File: src/rtl/vend_dispense.sv
// vend_dispense: releases the selected item through a req/ack handshake with the
// item motor, then pays change (or a full refund) one coin at a time through a
// req/ack handshake with the coin hopper. Keeps per-item stock counters.
//
// state    | meaning
// ---------+--------------------------------------------------------------
// S_IDLE   | waiting for an end_trans rising edge
// S_LATCH  | one cycle: decide vend/refund, latch amounts and item
// S_VEND   | vend_req high until the item motor acks
// S_CHANGE | paying remaining change, one coin per req/ack
// S_DONE   | one-cycle done pulse
// S_FAULT  | handshake timed out; only reset leaves this state
module vend_dispense #(
  parameter int COIN_HI     = 10,
  parameter int COIN_MID    = 5,
  parameter int COIN_LO     = 1,
  parameter int STOCK_W     = 3,
  parameter int STOCK_INIT0 = 7,
  parameter int STOCK_INIT1 = 5,
  parameter int STOCK_INIT2 = 3,
  parameter int STOCK_INIT3 = 0,
  parameter int ACK_TIMEOUT = 16
) (
  input  logic       clk,
  input  logic       reset,
  input  logic       end_trans,
  input  logic [7:0] sum_money,
  input  logic [7:0] price,
  input  logic [1:0] item_select,
  output logic       vend_req,
  output logic [1:0] vend_item,
  input  logic       vend_ack,
  output logic       coin_req,
  output logic [1:0] coin_type,
  input  logic       coin_ack,
  output logic [7:0] change_out,
  output logic       busy,
  output logic       done,
  output logic       fault,
  output logic [3:0] stock_empty
);

  typedef enum logic [2:0] {
    S_IDLE,
    S_LATCH,
    S_VEND,
    S_CHANGE,
    S_DONE,
    S_FAULT
  } state_t;

  localparam logic [7:0] HI_V  = 8'(COIN_HI);
  localparam logic [7:0] MID_V = 8'(COIN_MID);
  localparam logic [7:0] LO_V  = 8'(COIN_LO);

  // The timer counts down from ACK_TIMEOUT-1 while a req is outstanding, so a
  // req stays up for exactly ACK_TIMEOUT cycles before the fault is taken.
  localparam int TMR_W = ($clog2(ACK_TIMEOUT) < 1) ? 1 : $clog2(ACK_TIMEOUT);
  localparam logic [TMR_W-1:0] TMR_LOAD = TMR_W'(ACK_TIMEOUT - 1);

  state_t state, state_nxt;

  logic               et_prev;
  logic [7:0]         remaining, remaining_nxt;
  logic [7:0]         change_nxt;
  logic [1:0]         item_nxt;
  logic               vreq_nxt;
  logic               creq_nxt;
  logic [1:0]         ctype_nxt;
  logic [1:0]         coin_pick;
  logic [TMR_W-1:0]   timer, timer_nxt;
  logic [STOCK_W-1:0] stock     [4];
  logic [STOCK_W-1:0] stock_nxt [4];
  logic               vend_ok;

  function automatic logic [7:0] coin_value(input logic [1:0] t);
    case (t)
      2'd2:    return HI_V;
      2'd1:    return MID_V;
      default: return LO_V;
    endcase
  endfunction

  // Greedy coin choice: largest coin not exceeding the amount still owed.
  always_comb begin
    coin_pick = 2'd0;
    if (remaining >= HI_V)
      coin_pick = 2'd2;
    else if (remaining >= MID_V)
      coin_pick = 2'd1;
  end

  // Next-state and next-datapath logic for the whole transaction sequence.
  always_comb begin
    state_nxt     = state;
    remaining_nxt = remaining;
    change_nxt    = change_out;
    item_nxt      = vend_item;
    vreq_nxt      = vend_req;
    creq_nxt      = coin_req;
    ctype_nxt     = coin_type;
    timer_nxt     = timer;
    stock_nxt     = stock;
    vend_ok       = 1'b0;

    case (state)
      S_IDLE: begin
        if (end_trans && !et_prev)
          state_nxt = S_LATCH;
      end

      S_LATCH: begin
        vend_ok  = (sum_money >= price) && (stock[item_select] != '0);
        item_nxt = item_select;
        if (vend_ok) begin
          remaining_nxt = sum_money - price;
          change_nxt    = sum_money - price;
          vreq_nxt      = 1'b1;
          timer_nxt     = TMR_LOAD;
          state_nxt     = S_VEND;
        end else begin
          remaining_nxt = sum_money;
          change_nxt    = sum_money;
          state_nxt     = S_CHANGE;
        end
      end

      S_VEND: begin
        if (vend_ack) begin
          vreq_nxt = 1'b0;
          if (stock[vend_item] != '0)
            stock_nxt[vend_item] = stock[vend_item] - STOCK_W'(1);
          state_nxt = S_CHANGE;
        end else if (timer == '0) begin
          vreq_nxt  = 1'b0;
          state_nxt = S_FAULT;
        end else begin
          timer_nxt = timer - TMR_W'(1);
        end
      end

      S_CHANGE: begin
        if (coin_req) begin
          if (coin_ack) begin
            // Dropping req here guarantees at least one low cycle between coins.
            remaining_nxt = remaining - coin_value(coin_type);
            creq_nxt      = 1'b0;
          end else if (timer == '0) begin
            creq_nxt  = 1'b0;
            state_nxt = S_FAULT;
          end else begin
            timer_nxt = timer - TMR_W'(1);
          end
        end else if (remaining == 8'd0) begin
          state_nxt = S_DONE;
        end else begin
          creq_nxt  = 1'b1;
          ctype_nxt = coin_pick;
          timer_nxt = TMR_LOAD;
        end
      end

      S_DONE: begin
        state_nxt = S_IDLE;
      end

      S_FAULT: begin
        vreq_nxt = 1'b0;
        creq_nxt = 1'b0;
      end

      default: begin
        state_nxt = S_IDLE;
      end
    endcase
  end

  // State register.
  always_ff @(posedge clk) begin
    if (reset)
      state <= S_IDLE;
    else
      state <= state_nxt;
  end

  // Datapath registers; edge detector preset to 1 so a level held through reset is not an edge.
  always_ff @(posedge clk) begin
    if (reset) begin
      et_prev    <= 1'b1;
      remaining  <= 8'd0;
      change_out <= 8'd0;
      vend_item  <= 2'd0;
      vend_req   <= 1'b0;
      coin_req   <= 1'b0;
      coin_type  <= 2'd0;
      timer      <= '0;
      stock[0]   <= STOCK_W'(STOCK_INIT0);
      stock[1]   <= STOCK_W'(STOCK_INIT1);
      stock[2]   <= STOCK_W'(STOCK_INIT2);
      stock[3]   <= STOCK_W'(STOCK_INIT3);
    end else begin
      et_prev    <= end_trans;
      remaining  <= remaining_nxt;
      change_out <= change_nxt;
      vend_item  <= item_nxt;
      vend_req   <= vreq_nxt;
      coin_req   <= creq_nxt;
      coin_type  <= ctype_nxt;
      timer      <= timer_nxt;
      stock      <= stock_nxt;
    end
  end

  // Status outputs decoded from state and stock.
  always_comb begin
    busy  = (state != S_IDLE);
    done  = (state == S_DONE);
    fault = (state == S_FAULT);
    for (int i = 0; i < 4; i++)
      stock_empty[i] = (stock[i] == '0);
  end

endmodule
File: config.mk
export PLATFORM = ihp-sg13g2
export DESIGN_NAME = vend_dispense
export DESIGN_NICKNAME = d
export VERILOG_FILES = /design/src/rtl/vend_dispense.sv
export SDC_FILE = /design/constraint.sdc
export NUM_CORES = 1
export LEC_CHECK = 0
export ABC_AREA = 0
export BUFFER_PORTS_ARGS = -buffer_cell sg13g2_buf_2
export CAP_MARGIN = 10
export CELL_PAD_IN_SITES_DETAIL_PLACEMENT = 2
export CELL_PAD_IN_SITES_GLOBAL_PLACEMENT = 2
export CORE_MARGIN = 20
export CORE_UTILIZATION = 37
export CTS_CLUSTER_DIAMETER = 120
export DETAILED_ROUTE_END_ITERATION = 8
export PLACE_DENSITY_LB_ADDON = 0.3
export RECOVER_POWER = 100
export SLEW_MARGIN = 20
export SYNTH_ARGS = -nofsm -noshare
export SYNTH_HDL_FRONTEND = slang
export SYNTH_SLANG_ARGS = --single-unit
File: constraint.sdc
create_clock -name clk -period 1.8 [get_ports clk]
set_input_delay 0.09 -clock clk [delete_from_list [all_inputs] [get_ports clk]]
set_output_delay 0.09 -clock clk [all_outputs]
set_load 0.02 [all_outputs]
File: ihp-sg13g2_excerpts/config.mk
# Excerpt of ihp-sg13g2/config.mk
# A value set with ?= is a default, which the design's own settings replace.
export DONT_USE_CELLS += \
sg13g2_lgcp_1 \
sg13g2_sighold \
sg13g2_slgcp_1 \
sg13g2_dfrbp_2
export IO_PLACER_V ?= Metal2
export IO_PLACER_H ?= Metal3
export CORE_MARGIN ?= 17.5
export PLACE_DENSITY ?= 0.65
export MIN_ROUTING_LAYER    ?= Metal2
export MAX_ROUTING_LAYER    ?= Metal5
File: ihp-sg13g2_excerpts/tech.lef
# Excerpt of ihp-sg13g2/lef/sg13g2_tech.lef
LAYER Metal1
  TYPE ROUTING ;
  DIRECTION HORIZONTAL ;
  PITCH 0.42 ;
  WIDTH 0.16 ;
END Metal1
LAYER Metal2
  TYPE ROUTING ;
  DIRECTION VERTICAL ;
  PITCH 0.48 ;
  WIDTH 0.20 ;
END Metal2
LAYER Metal3
  TYPE ROUTING ;
  DIRECTION HORIZONTAL ;
  PITCH 0.42 ;
  WIDTH 0.20 ;
END Metal3
LAYER Metal4
  TYPE ROUTING ;
  DIRECTION VERTICAL ;
  PITCH 0.48 ;
  WIDTH 0.20 ;
END Metal4
LAYER Metal5
  TYPE ROUTING ;
  DIRECTION HORIZONTAL ;
  PITCH 0.42 ;
  WIDTH 0.20 ;
END Metal5
# Excerpt of ihp-sg13g2/lef/sg13g2_stdcell.lef
SITE CoreSite
  CLASS CORE ;
  SIZE 0.48 BY 3.78 ;
END CoreSite
File: ihp-sg13g2_excerpts/setRC.tcl
# Excerpt of ihp-sg13g2/setRC.tcl
# kohm/um and pF/um, for estimates until the routed wires are extracted.
set_layer_rc -layer Metal2 -resistance 2.53519E-03 -capacitance 1.69121E-04
set_layer_rc -layer Metal3 -resistance 1.54329E-03 -capacitance 1.82832E-04
set_layer_rc -layer Metal4 -resistance 6.31424E-04 -capacitance 1.66454E-04
set_layer_rc -layer Metal5 -resistance 6.84051E-04 -capacitance 8.57431E-05
set_wire_rc -signal -resistance 2.07259E-03 -capacitance 1.73072E-04
set_wire_rc -clock -resistance 2.48603E-03 -capacitance 1.44812E-04
File: ihp-sg13g2_excerpts/cells.lib
/* Excerpt of the cell library that the flow read, with its values unchanged. Cells: for some kinds
   of gate, the type with the most instances after synthesis of run 1. It also covers part of the
   worst setup path after layout of run 1. Delay tables are given for some arcs of that path, cut to
   the rows and columns near its slews and loads. Where several tables fit an arc's edges, the
   slowest sets its delay; tables that set no delay on this path are left out. Other cells,
   attributes and tables are omitted. */
/* ihp-sg13g2/lib/sg13g2_stdcell_typ_1p20V_25C.lib */
library (sg13g2_stdcell_typ_1p20V_25C) {
  delay_model : table_lookup;
  capacitive_load_unit (1,pf);
  leakage_power_unit : "1pW";
  time_unit : "1ns";
  voltage_unit : "1V";
  input_threshold_pct_fall : 50;
  input_threshold_pct_rise : 50;
  nom_temperature : 25;
  nom_voltage : 1.2;
  output_threshold_pct_fall : 50;
  output_threshold_pct_rise : 50;
  slew_lower_threshold_pct_fall : 20;
  slew_lower_threshold_pct_rise : 20;
  slew_upper_threshold_pct_fall : 80;
  slew_upper_threshold_pct_rise : 80;
  operating_conditions (sg13g2_stdcell_typ_1p20V_25C) {
    process : 1;
    temperature : 25;
    voltage : 1.2;
  }
  lu_table_template (TIMING_DELAY_7x7ds1) {
    variable_1 : input_net_transition;
    variable_2 : total_output_net_capacitance;
  }
  cell (sg13g2_a21oi_1) {
    area : 9.072;
    cell_leakage_power : 114.477;
    pin (Y) {
      direction : "output";
      function : "!((A1*A2)+B1)";
      max_capacitance : 0.3;
    }
    pin (A1) {
      direction : "input";
      capacitance : 0.00301392;
    }
    pin (A2) {
      direction : "input";
      capacitance : 0.00304949;
    }
    pin (B1) {
      direction : "input";
      capacitance : 0.00287829;
    }
  }
  cell (sg13g2_a221oi_1) {
    area : 14.5152;
    pin (Y) {
      direction : "output";
      function : "!((A1*A2)+(B1*B2)+C1)";
      max_capacitance : 0.3;
      timing () {
        related_pin : "B2";
        timing_sense : negative_unate;
        timing_type : combinational;
        when : "(A1 * !A2 * B1 * !C1)";
        cell_rise (TIMING_DELAY_7x7ds1) {
          index_1 ("0.0186, 0.0966");
          index_2 ("0.001, 0.0234, 0.039");
          values ( \
            "0.107336, 0.3069, 0.444153", \
            "0.136267, 0.33759, 0.475176" \
          );
        }
      }
    }
    pin (A1) {
      direction : "input";
      capacitance : 0.00296655;
    }
    pin (A2) {
      direction : "input";
      capacitance : 0.00300247;
    }
    pin (B1) {
      direction : "input";
      capacitance : 0.00292453;
    }
    pin (B2) {
      direction : "input";
      capacitance : 0.00302059;
    }
    pin (C1) {
      direction : "input";
      capacitance : 0.0028559;
    }
  }
  cell (sg13g2_and4_1) {
    area : 14.5152;
    pin (X) {
      direction : "output";
      function : "(A*B*C*D)";
      max_capacitance : 0.3;
      timing () {
        related_pin : "A";
        timing_sense : positive_unate;
        timing_type : combinational;
        cell_fall (TIMING_DELAY_7x7ds1) {
          index_1 ("0.174, 0.3294");
          index_2 ("0.001, 0.0234");
          values ( \
            "0.12202, 0.182192", \
            "0.154092, 0.218794" \
          );
        }
      }
    }
    pin (A) {
      direction : "input";
      capacitance : 0.00236977;
    }
    pin (B) {
      direction : "input";
      capacitance : 0.00249579;
    }
    pin (C) {
      direction : "input";
      capacitance : 0.00249119;
    }
    pin (D) {
      direction : "input";
      capacitance : 0.00249915;
    }
  }
  cell (sg13g2_buf_1) {
    area : 7.2576;
    pin (X) {
      direction : "output";
      function : "A";
      max_capacitance : 0.3;
      timing () {
        related_pin : "A";
        timing_sense : positive_unate;
        timing_type : combinational;
        cell_rise (TIMING_DELAY_7x7ds1) {
          index_1 ("0.0186, 0.0966");
          index_2 ("0.001, 0.0234");
          values ( \
            "0.0497009, 0.115315", \
            "0.0829743, 0.149228" \
          );
        }
      }
    }
    pin (A) {
      direction : "input";
      capacitance : 0.00226339;
    }
  }
  cell (sg13g2_dfrbpq_1) {
    area : 48.9888;
    cell_leakage_power : 510.516;
    pin (Q) {
      direction : "output";
      function : "IQ";
      max_capacitance : 0.3;
    }
    pin (CLK) {
      direction : "input";
      capacitance : 0.00276968;
    }
    pin (D) {
      direction : "input";
      capacitance : 0.00141962;
    }
    pin (RESET_B) {
      direction : "input";
      capacitance : 0.00508666;
    }
    ff (IQ,IQN) {
      clear : "RESET_B'";
      clocked_on : "CLK";
      next_state : "D";
    }
  }
  cell (sg13g2_nand2_1) {
    area : 7.2576;
    cell_leakage_power : 81.2456;
    pin (Y) {
      direction : "output";
      function : "!(A*B)";
      max_capacitance : 0.3;
    }
    pin (A) {
      direction : "input";
      capacitance : 0.00288593;
    }
    pin (B) {
      direction : "input";
      capacitance : 0.00297812;
    }
  }
  cell (sg13g2_nor2_1) {
    area : 7.2576;
    cell_leakage_power : 82.9235;
    pin (Y) {
      direction : "output";
      function : "!(A+B)";
      max_capacitance : 0.3;
    }
    pin (A) {
      direction : "input";
      capacitance : 0.00304068;
    }
    pin (B) {
      direction : "input";
      capacitance : 0.00291906;
    }
  }
  cell (sg13g2_nor2b_2) {
    area : 12.7008;
    pin (Y) {
      direction : "output";
      function : "!(A+!B_N)";
      max_capacitance : 0.6;
      timing () {
        related_pin : "B_N";
        timing_sense : positive_unate;
        timing_type : combinational;
        cell_rise (TIMING_DELAY_7x7ds1) {
          index_1 ("0.0186, 0.0966");
          index_2 ("0.001, 0.0468");
          values ( \
            "0.0785573, 0.213982", \
            "0.116584, 0.252127" \
          );
        }
      }
    }
    pin (A) {
      direction : "input";
      capacitance : 0.00567165;
    }
    pin (B_N) {
      direction : "input";
      capacitance : 0.00268047;
    }
  }
  cell (sg13g2_o21ai_1) {
    area : 9.072;
    cell_leakage_power : 126.64;
    pin (Y) {
      direction : "output";
      function : "!((A1+A2)*B1)";
      max_capacitance : 0.3;
      timing () {
        related_pin : "A1";
        timing_sense : negative_unate;
        timing_type : combinational;
        cell_fall (TIMING_DELAY_7x7ds1) {
          index_1 ("0.174, 0.3294, 0.6408, 1.263");
          index_2 ("0.0234, 0.039");
          values ( \
            "0.206298, 0.274053", \
            "0.254549, 0.329951", \
            "0.328458, 0.419869", \
            "0.433131, 0.552685" \
          );
        }
      }
    }
    pin (A1) {
      direction : "input";
      capacitance : 0.00337155;
    }
    pin (A2) {
      direction : "input";
      capacitance : 0.0033406;
    }
    pin (B1) {
      direction : "input";
      capacitance : 0.00320963;
    }
  }
}
### Use of the excerpt's cells after synthesis of run 1

Cells by type
* dfrbpq_1: count 42, area 2057.5 um2
* a21oi_1: count 39, area 353.8 um2
* o21ai_1: count 38, area 344.7 um2
* nand2_1: count 36, area 261.3 um2
* nor2_1: count 27, area 196.0 um2
* buf_1: count 9, area 65.3 um2
* a221oi_1: count 5, area 72.6 um2
* and4_1: count 1, area 14.5 um2
* nor2b_2: count 1, area 12.7 um2
* other types (26): count 180, area 1919.3 um2
* all cells: count 378, area 5297.7 um2

### Slew, load and delay along the final worst setup path of run 1

With extracted wires. A load is pins plus wire; the timer also models wire resistance, so a delay can differ from the table's value at that load.

* path type: input to register
* input arrival: 0.0900 ns

Arcs
* buf_1: arc A->X, transitions rise->rise, wire delay to the input 0.0001 ns, input transition 0.0001 ns, fanout 2, output load 0.0090 pF, arc delay 0.0650 ns
* nor2b_2: arc B_N->Y, transitions rise->rise, wire delay to the input 0.0000 ns, input transition 0.0444 ns, fanout 5, output load 0.0266 pF, arc delay 0.1666 ns
* a221oi_1: arc B1->Y, transitions rise->fall, wire delay to the input 0.0002 ns, input transition 0.1255 ns, fanout 1, output load 0.0035 pF, arc delay 0.0974 ns
* a221oi_1: arc B2->Y, transitions fall->rise, wire delay to the input 0.0000 ns, input transition 0.0767 ns, fanout 2, output load 0.0103 pF, arc delay 0.2119 ns
* a21oi_1: arc A1->Y, transitions rise->fall, wire delay to the input 0.0001 ns, input transition 0.1906 ns, fanout 3, output load 0.0138 pF, arc delay 0.1640 ns
* nor4_1: arc A->Y, transitions fall->rise, wire delay to the input 0.0002 ns, input transition 0.1224 ns, fanout 5, output load 0.0217 pF, arc delay 0.3950 ns
* o21ai_1: arc A1->Y, transitions rise->fall, wire delay to the input 0.0002 ns, input transition 0.4064 ns, fanout 6, output load 0.0372 pF, arc delay 0.3422 ns
* and4_1: arc A->X, transitions fall->fall, wire delay to the input 0.0010 ns, input transition 0.2713 ns, fanout 1, output load 0.0035 pF, arc delay 0.1492 ns
* nor3_1: arc C->Y, transitions fall->rise, wire delay to the input 0.0000 ns, input transition 0.0320 ns, fanout 1, output load 0.0028 pF, arc delay 0.0758 ns

* arrival: 1.7589 ns
* required time: 1.8991 ns
* setup slack: 0.1402 ns

==> results.cfg, run 1 <==
[synth]
ys_types = 35
synth_seq_area_share = 0.388
yosys_warnings = 1
synthesis.area_mm2 = 0.00530
syn_inst = 378
syn_area_per_cell_um2 = 14.0
synth-seq-cells = 42

[routing]
antenna_left = 0
vias_per_cell = 5.89
wl_per_cell_um = 26.8
drt-metal2-wl_um = 7170
dr_wl_metal4_um = 103
wl_metal3_um = 5730
drt_first_pass_iters = 4
drc = 0
wirelength_um = 13000
drtIter0Drc = 101
num_vias = 2864

[job]
maxCapViolations = 0

[finish]
design_area_mm2 = 0.00615
final_cell_mix = dfrbpq_1, tiehi, a21oi_1, buf_1, o21ai_1
nets = 505
drive_gt1_frac = 0.0741
area_growth_pct = 16.1
diodes = 0

[global_route]
grt_overflow_total = 0
gr-max-usage-layer = Metal2
grt_use_metal3 = 0.113
grt_pass1_vias = 3192
grt_usage = 0.0714
grt_first_pass_wirelength_um = 21000
gr-usage-metal2 = 0.180
grt_max_degree = 9
grtUsagemetal4 = 0
grt_antenna_before_repair = 0

[clock_tree]
h-tree-depth = 3
cts_num_sinks = 42
cts_tree = done
numCtsBuffers = 9
clk_pin_slew_ns = 0.04
insertion_delay_ns = 0.24
postCtsSetupRepairBufs = 0
root_buffer = buf_4
cts.path.max_buffers = 2

[timing]
drv_fanout = 0
timing.fmax_ghz = 0.602
clock_skew_ns = 0.00993
rsz0062_at_grt = yes
tightest_slew_ns = 0.454
finalHoldViolations = 0
fin_crit_ns = 1.66
max_slew_margin = 0.819
hold_ws_ns = 0.0330
setup_tns_ns = 0
finalSetupViolations = 0
final_max_slew_viol_count = 0
fin_crit_sh = 0.922

[power]
power.total_w = 0.00306
powerDensity_mw_per_mm2 = 498
leakagePower_nw = 460
peakVddDrop_v = 0.00670

[floorplan]
dieArea_mm2 = 0.0255
die_w_um = 160
initial_core_util = 0.392
n_tap_cell = 0
boundaryPins = 44
core_area_mm2 = 0.0135
rows = 30
die_height_um = 160

[placed_design]
placed_area_mm2 = 0.00605
hpwl_um = 10600
gp_congestion = 0.513
io_buffers = 43

[critical_path]
cp-end-kind = flop
cp_data_required_time_ns = 1.90
cp-start-kind = input pin
worstPathArrival_ns = 1.76
worstSetupPathType = input pin to flop
path_max_fanout = 6

[min_path]
min-delay-path-class = input pin to flop

[outcome]
outcome = completed
## stage by stage
step | setup slack [ns] | cells | utilization
floorplan | 0.333 | 419 | -
global placement | 0.226 | 471 | 0.448
detailed placement | 0.126 | 471 | 0.448
CTS | 0.113 | 486 | 0.460
global route | -0.0442 | 486 | 0.456
finish | 0.140 | 486 | 0.456
## metal layers
layer,vias up,part of all wire
Metal5,-,0
Metal4,0,0.0079
Metal3,11,0.44
Metal2,1305,0.55
Metal1,1548,-
## synthesized netlist by cell type
master    number  share of area
buf_1          9          0.012
a221oi_1       5          0.014
nor4_2         1         0.0041
nor2_1        27          0.037
a21oi_2        2         0.0055
a22oi_1        9          0.018
a21o_1         4         0.0096
nand3_1       22          0.038
nor4_1         4         0.0082
or3_2          1         0.0027
nor2b_1       14          0.024
nand2_1       36          0.049
nand4_1        3         0.0062
nor3_2         1         0.0031
buf_2          1         0.0017
mux4_1         4          0.029
nor3_1        22          0.038
and4_1         1         0.0027
or2_1          7          0.012
mux2_1         4          0.014
nor2b_2        1         0.0024
tiehi          1         0.0014
dfrbpq_1      42           0.39
or4_1          3         0.0082
nand3b_1       2         0.0048
xnor2_1        9          0.025
xor2_1         5          0.014
inv_1         24          0.025
or4_2          2         0.0062
and3_1         5          0.012
or3_1          3         0.0072
and2_1         9          0.015
a21oi_1       39          0.067
o21ai_1       38          0.065
nand2b_1      18          0.031
## worst paths after layout
kind,from,depth (start not counted),slack (ns),endpoint
worst max-delay path,price[0],9,0.14,timer[0]
worst min-delay path,end_trans,3,0.03,et_prev
worst max register to register,vend_item[0],7,0.15,stock[9]
worst min register to register,change_out[3],2,0.30,change_out[3]
## where the power goes
group	switching, W	internal (W)
Clock	0.000235	0.000194
Sequential	0.000123	0.00148
Combinational	0.000648	0.000385
## flip-flops by register name, indices dropped and copies added (netlist names)
signal / cells
et_prev: 1
remaining: 8
timer: 4
coin_type: 2
change_out: 8
state: 3
coin_req: 1
vend_req: 1
stock: 12
vend_item: 2
## worst max-delay path: stages
cell and delay [ns]:
buf_1 0.07, nor2b_2 0.17, a221oi_1 0.10, a221oi_1 0.21, a21oi_1 0.16, nor4_1 0.40
o21ai_1 0.34, and4_1 0.15, nor3_1 0.08
## cell families after synthesis
group / after synthesis / synth area share
buffers and inverters: 34 / 0.0387
multiplexers: 8 / 0.0425
flip-flops: 42 / 0.388
other: 1 / 0.00137
AO/OA/AOI/OAI: 97 / 0.179
AND/OR/NAND/NOR: 182 / 0.312
XOR/XNOR: 14 / 0.0384
## timing repair
| item | in CTS | in global routing |
|---|---|---|
| hold buffers | 0 | 0 |
| endpoints found under the setup margin | 0 | 4 |
| resized for setup | 0 | 0 |
## cell type report
class / count / area, um2
clock inverter: 6 / 32.7
sequential: 42 / 2060
fill: 974 / 7350
clock buffer: 9 / 131
tie: 42 / 305
multi-input combinational: 301 / 3000
timing repair buffer: 62 / 490
inverter: 24 / 131
Power figures use the tool's default switching activity.
==> inputs of run 2 (changes only) <==
REMOVE_ABC_BUFFERS = 1   (was default)
==> run 2 against run 1 <==
  * Count of clock-buffer cells in the layout is the same
  * Maximum frequency grew 4.6%
  * Worst setup slack gained 0.073 ns
  * Global-route usage grew 0.36 points
  * Combinational power grew 4%
  * Core utilization grew 0.26 points
  * Total power grew 1.2%
  * Final cell count grew 0.82%
  * Die area is the same
  * Worst hold slack is essentially flat
  * First-iteration DRC count grew 22%
  * Sequential share of layout area shrank 0.19 points
  * Critical path type unchanged
  * Critical endpoint unchanged
==> results.cfg, run 2 (synthesis results as in run 1) <==
[timing]
final_max_slew_viol_count = 0
clock_skew_ns = 0.00754
tightest_slew_ns = 0.342
max_slew_margin = 0.864
fin_crit_ns = 1.59
finalHoldViolations = 0
rsz0062_at_grt = no
fin_crit_sh = 0.881
timing.fmax_ghz = 0.630
setup_tns_ns = 0
finalSetupViolations = 0
drv_fanout = 0

[power]
leakagePower_nw = 460
power.total_w = 0.00310
powerDensity_mw_per_mm2 = 501
peakVddDrop_v = 0.00491

[routing]
drc = 0
dr_wl_metal4_um = 139
antenna_left = 0
drt_first_pass_iters = 4
wl_metal3_um = 5980
wl_per_cell_um = 28.3
num_vias = 2952
vias_per_cell = 6.02
drt-metal2-wl_um = 7750
wirelength_um = 13900
drtIter0Drc = 123

[floorplan]
die_w_um = 160
initial_core_util = 0.392
core_area_mm2 = 0.0135
rows = 30
boundaryPins = 44
dieArea_mm2 = 0.0255
n_tap_cell = 0
die_height_um = 160

[clock_tree]
cts_hold_buf = 0
cts_tree = done
cts.path.max_buffers = 2
cts_num_sinks = 42
h-tree-depth = 3
root_buffer = buf_4
insertion_delay_ns = 0.23
numCtsBuffers = 9
clk_pin_slew_ns = 0.05

[critical_path]
r2r_end = remaining[6]
cp-end-kind = flop
worstPathArrival_ns = 1.69
cp-startpoint = price[0]
path_max_fanout = 8
rrSetupSlack_ns = 0.24
cp-start-kind = input pin
cp_data_required_time_ns = 1.90
r2r_cells = 8
worstSetupPathType = input pin to flop
rr_startpoint = state[0]

[global_route]
grt_antenna_before_repair = 0
grt_use_metal3 = 0.117
grt_overflow_total = 0
grt_pass1_vias = 3290
grtUsagemetal4 = 0
gr-max-usage-layer = Metal2
grt_usage = 0.0749
grt_max_degree = 9
gr-usage-metal2 = 0.192
grt_first_pass_wirelength_um = 22100

[job]
maxCapViolations = 0

[min_path]
hold_end = et_prev
hold_depth = 3
min-delay-path-class = input pin to flop
hp-start = end_trans

[finish]
final_cell_mix = buf_1, dfrbpq_1, tiehi
final_common_cell = buf_1
nets = 509
largest_reg_flops = 12
drive_gt1_frac = 0.0735
diodes = 0
regMostFlops = stock
reg_top3 = stock (12), change_out (8), remaining (8)
area_growth_pct = 16.7
fillers = 964

[outcome]
outcome = completed

[placed_design]
hpwl_um = 11100
gp_congestion = 0.508
io_buffers = 43
-- run 2: changes by cell type in the layout (fill, tap and decap cells not counted), sizes merged --
cell / delta
buf: +4
-- run 2: worst max path at each step --
stage | endpoint | depth (start not counted)
2_1_floorplan | remaining[1] | 8
3_3_place_gp | stock[9] | 7
3_5_place_dp | timer[0] | 10
4_1_cts | stock[11] | 7
5_1_grt | stock[9] | 9
6_report | timer[0] | 10
-- run 2: per-stage QoR --
stage	util	instances	setup slack, ns	hold WS, ns	instance area, um2
after floorplan	-	409	0.300	0.143	5520
after CTS	0.462	489	0.0968	0.0260	6230
after global placement	0.450	474	0.149	0.269	6070
after global routing	0.458	490	0.0527	0.0139	6190
final	0.458	490	0.214	0.0326	6190
after detailed placement	0.450	474	0.0870	0.273	6070
-- run 2: where the power goes --
part	total (W)	switching (W)	internal (W)
Combinational	0.00107	0.000678	0.000394
Clock	0.000433	0.000238	0.000194
Sequential	0.00159	0.000116	0.00148
Total	0.00310	0.00103	0.00206
-- run 2: metal layers --
layer / vias to the layer above / part of all wire
Metal1: 1549 / -
Metal2: 1375 / 0.56
Metal3: 28 / 0.43
Metal4: 0 / 0.010
Metal5: - / 0
-- run 2: worst max-delay path, cell delays in order --
cell and delay [ns]:
buf_2 0.06, nor2b_2 0.17, a221oi_1 0.12, a221oi_1 0.20
a21oi_1 0.14, nor4_1 0.24, buf_1 0.22, o21ai_1 0.24
and4_1 0.14, nor3_1 0.07
-- run 2: what timing repair did --
item,4_1_cts,5_1_grt
setup buffers,0,1
setup endpoints to repair,0,3
gates resized for setup,0,1
-- run 2: cell type report --
cell class,instances,area [um2],area share
inverter,24,131,0.0211
tie,42,305,0.0493
clock inverter,6,32.7,0.00528
timing repair buffer,66,524,0.0848
clock buffer,9,131,0.0211
sequential,42,2060,0.333
multi-input combinational,301,3000,0.486
==> inputs of run 3 (changes only) <==
CORE_MARGIN = default   (was 20)
==> run 3 against run 2 <==
  * Critical path depth is 2 lower
  * Combinational power hardly changed
  * Sequential cell count stayed put
  * Count of clock-buffer cells in the layout stayed put
  * Total power is 0.74% lower
  * Critical endpoint is now remaining[3]
==> results.cfg, run 3 (synthesis results as in run 1) <==
[timing]
fin_crit_ns = 1.62
fin_crit_sh = 0.900
rsz0062_at_grt = no
timing.fmax_ghz = 0.617
setup_tns_ns = 0
finalSetupViolations = 0
finalHoldViolations = 0
final_max_slew_viol_count = 0
tightest_slew_ns = 0.328
clock_skew_ns = 0.00769
drv_fanout = 0
max_slew_margin = 0.869

[power]
pwr-share-clk = 0.140
cellInternalPower_w = 0.00206
peakVddDrop_v = 0.00712
sw_frac_of_total = 0.330
p_switching_w = 0.00101
seq_power_share = 0.519
power_frac_comb = 0.341
leakagePower_nw = 491
powerDensity_mw_per_mm2 = 498

[placed_design]
io_buffers = 43
hpwl_um = 10700
gp_congestion = 0.499
placed_area_mm2 = 0.00608

[global_route]
grtUsagemetal4 = 0.00134
grt_usage = 0.0790
grt_max_degree = 9
gr-usage-metal2 = 0.209
grt_first_pass_wirelength_um = 21500
grt_pass1_vias = 3219
grt_use_metal3 = 0.117
grt_overflow_total = 0
gr-max-usage-layer = Metal2
grt_antenna_before_repair = 0

[floorplan]
core_area_mm2 = 0.0139
rows = 31
boundaryPins = 44
dieArea_mm2 = 0.0239
initial_core_util = 0.380
die_height_um = 155
n_tap_cell = 0
die_w_um = 155

[routing]
drt_first_pass_iters = 4
drc = 0
wirelength_um = 13500
wl_metal3_um = 5660
antenna_left = 0
vias_per_cell = 5.99
drt-metal2-wl_um = 7560
drtIter0Drc = 195
num_vias = 2935
wl_per_cell_um = 27.5
dr_wl_metal4_um = 242

[finish]
regMostFlops = stock
final_cell_mix = buf_1, dfrbpq_1, tiehi
nets = 509
design_area_mm2 = 0.00618
area_growth_pct = 16.6
largest_reg_flops = 12
fillers = 997
reg_top3 = stock (12), change_out (8), remaining (8)
diodes = 0
final_common_cell = buf_1
drive_gt1_frac = 0.0694

[clock_tree]
numCtsBuffers = 9
postCtsSetupRepairBufs = 0
clk_pin_slew_ns = 0.05
insertion_delay_ns = 0.24
root_buffer = buf_4
cts_hold_buf = 0
cts_num_sinks = 42
cts.path.max_buffers = 2
cts-resized-gates = 0
h-tree-depth = 3
cts_tree = done

[critical_path]
path_max_fanout = 6
slowest_stage = mux4_1
cp-end-kind = flop
worstPathArrival_ns = 1.73
slowest_delay_ns = 0.28
cp-start-kind = flop
worst-path-buf-inv = 1
cp_data_required_time_ns = 1.91
worstSetupPathType = flop to flop
critical_path.cell_chain = nor3_1, mux4_1, nand2b_1, inv_1, nand2_1, or4_2, a21o_1, a21oi_1
crit_family = simple AND/OR/NAND/NOR gates

[min_path]
min-delay-path-class = input pin to flop

[outcome]
outcome = completed

[job]
maxCapViolations = 0
==> run 3: cell types whose count changed in the layout (fill, tap and decap cells not counted) <==
cell / delta
buf_4: -1
buf_2: -1
buf_1: +2
==> run 3: layout make-up <==
cell class | instances | area (um2) | share of cell area
multi-input cells | 301 | 3000 | 0.486
flip-flops and latches | 42 | 2060 | 0.333
inverters | 24 | 131 | 0.0212
clock inverters | 6 | 32.7 | 0.00529
clock buffers | 9 | 131 | 0.0212
tie cells | 42 | 305 | 0.0494
repair buffers | 66 | 515 | 0.0834
==> run 3: per-layer routing <==
| layer | share of wire | vias up |
|---|---|---|
| Metal1 | - | 1554 |
| Metal2 | 0.56 | 1339 |
| Metal3 | 0.42 | 42 |
| Metal4 | 0.018 | 0 |
| Metal5 | 0 | - |
==> run 3: through the flow <==
step	total power, W	hold WS [ns]	setup WS (ns)	utilization	cells
floorplan	0.00230	0.143	0.300	-	409
global placement	0.00263	0.269	0.206	0.436	475
detailed placement	0.00268	0.272	0.130	0.436	475
CTS	0.00312	0.0290	0.193	0.447	490
global route	0.00329	0.0200	0.0603	0.443	490
finish	0.00307	0.0428	0.179	0.443	490
==> run 3: final timing paths <==
kind / startpoint / end / slack (ns) / depth (start not counted)
setup / recovery: stock[0] / remaining[3] / 0.18 / 8
hold / removal: end_trans / et_prev / 0.04 / 3
setup reg to reg: stock[0] / remaining[3] / 0.18 / 8
hold reg to reg: change_out[3] / change_out[3] / 0.31 / 2
==> run 3: power groups by stage <==
stage	clock, W	combinational, W	sequential, W
3_5_place_dp	0	0.00106	0.00162
3_3_place_gp	0	0.00103	0.00161
2_1_floorplan	0	0.000688	0.00161
6_report	0.000431	0.00105	0.00159
4_1_cts	0.000451	0.00107	0.00160
5_1_grt	0.000492	0.00118	0.00161
==> run 3: tightest hold or removal path: stages <==
cell and delay [ns]:
buf_2 0.06, inv_1 0.05, nand2_1 0.05
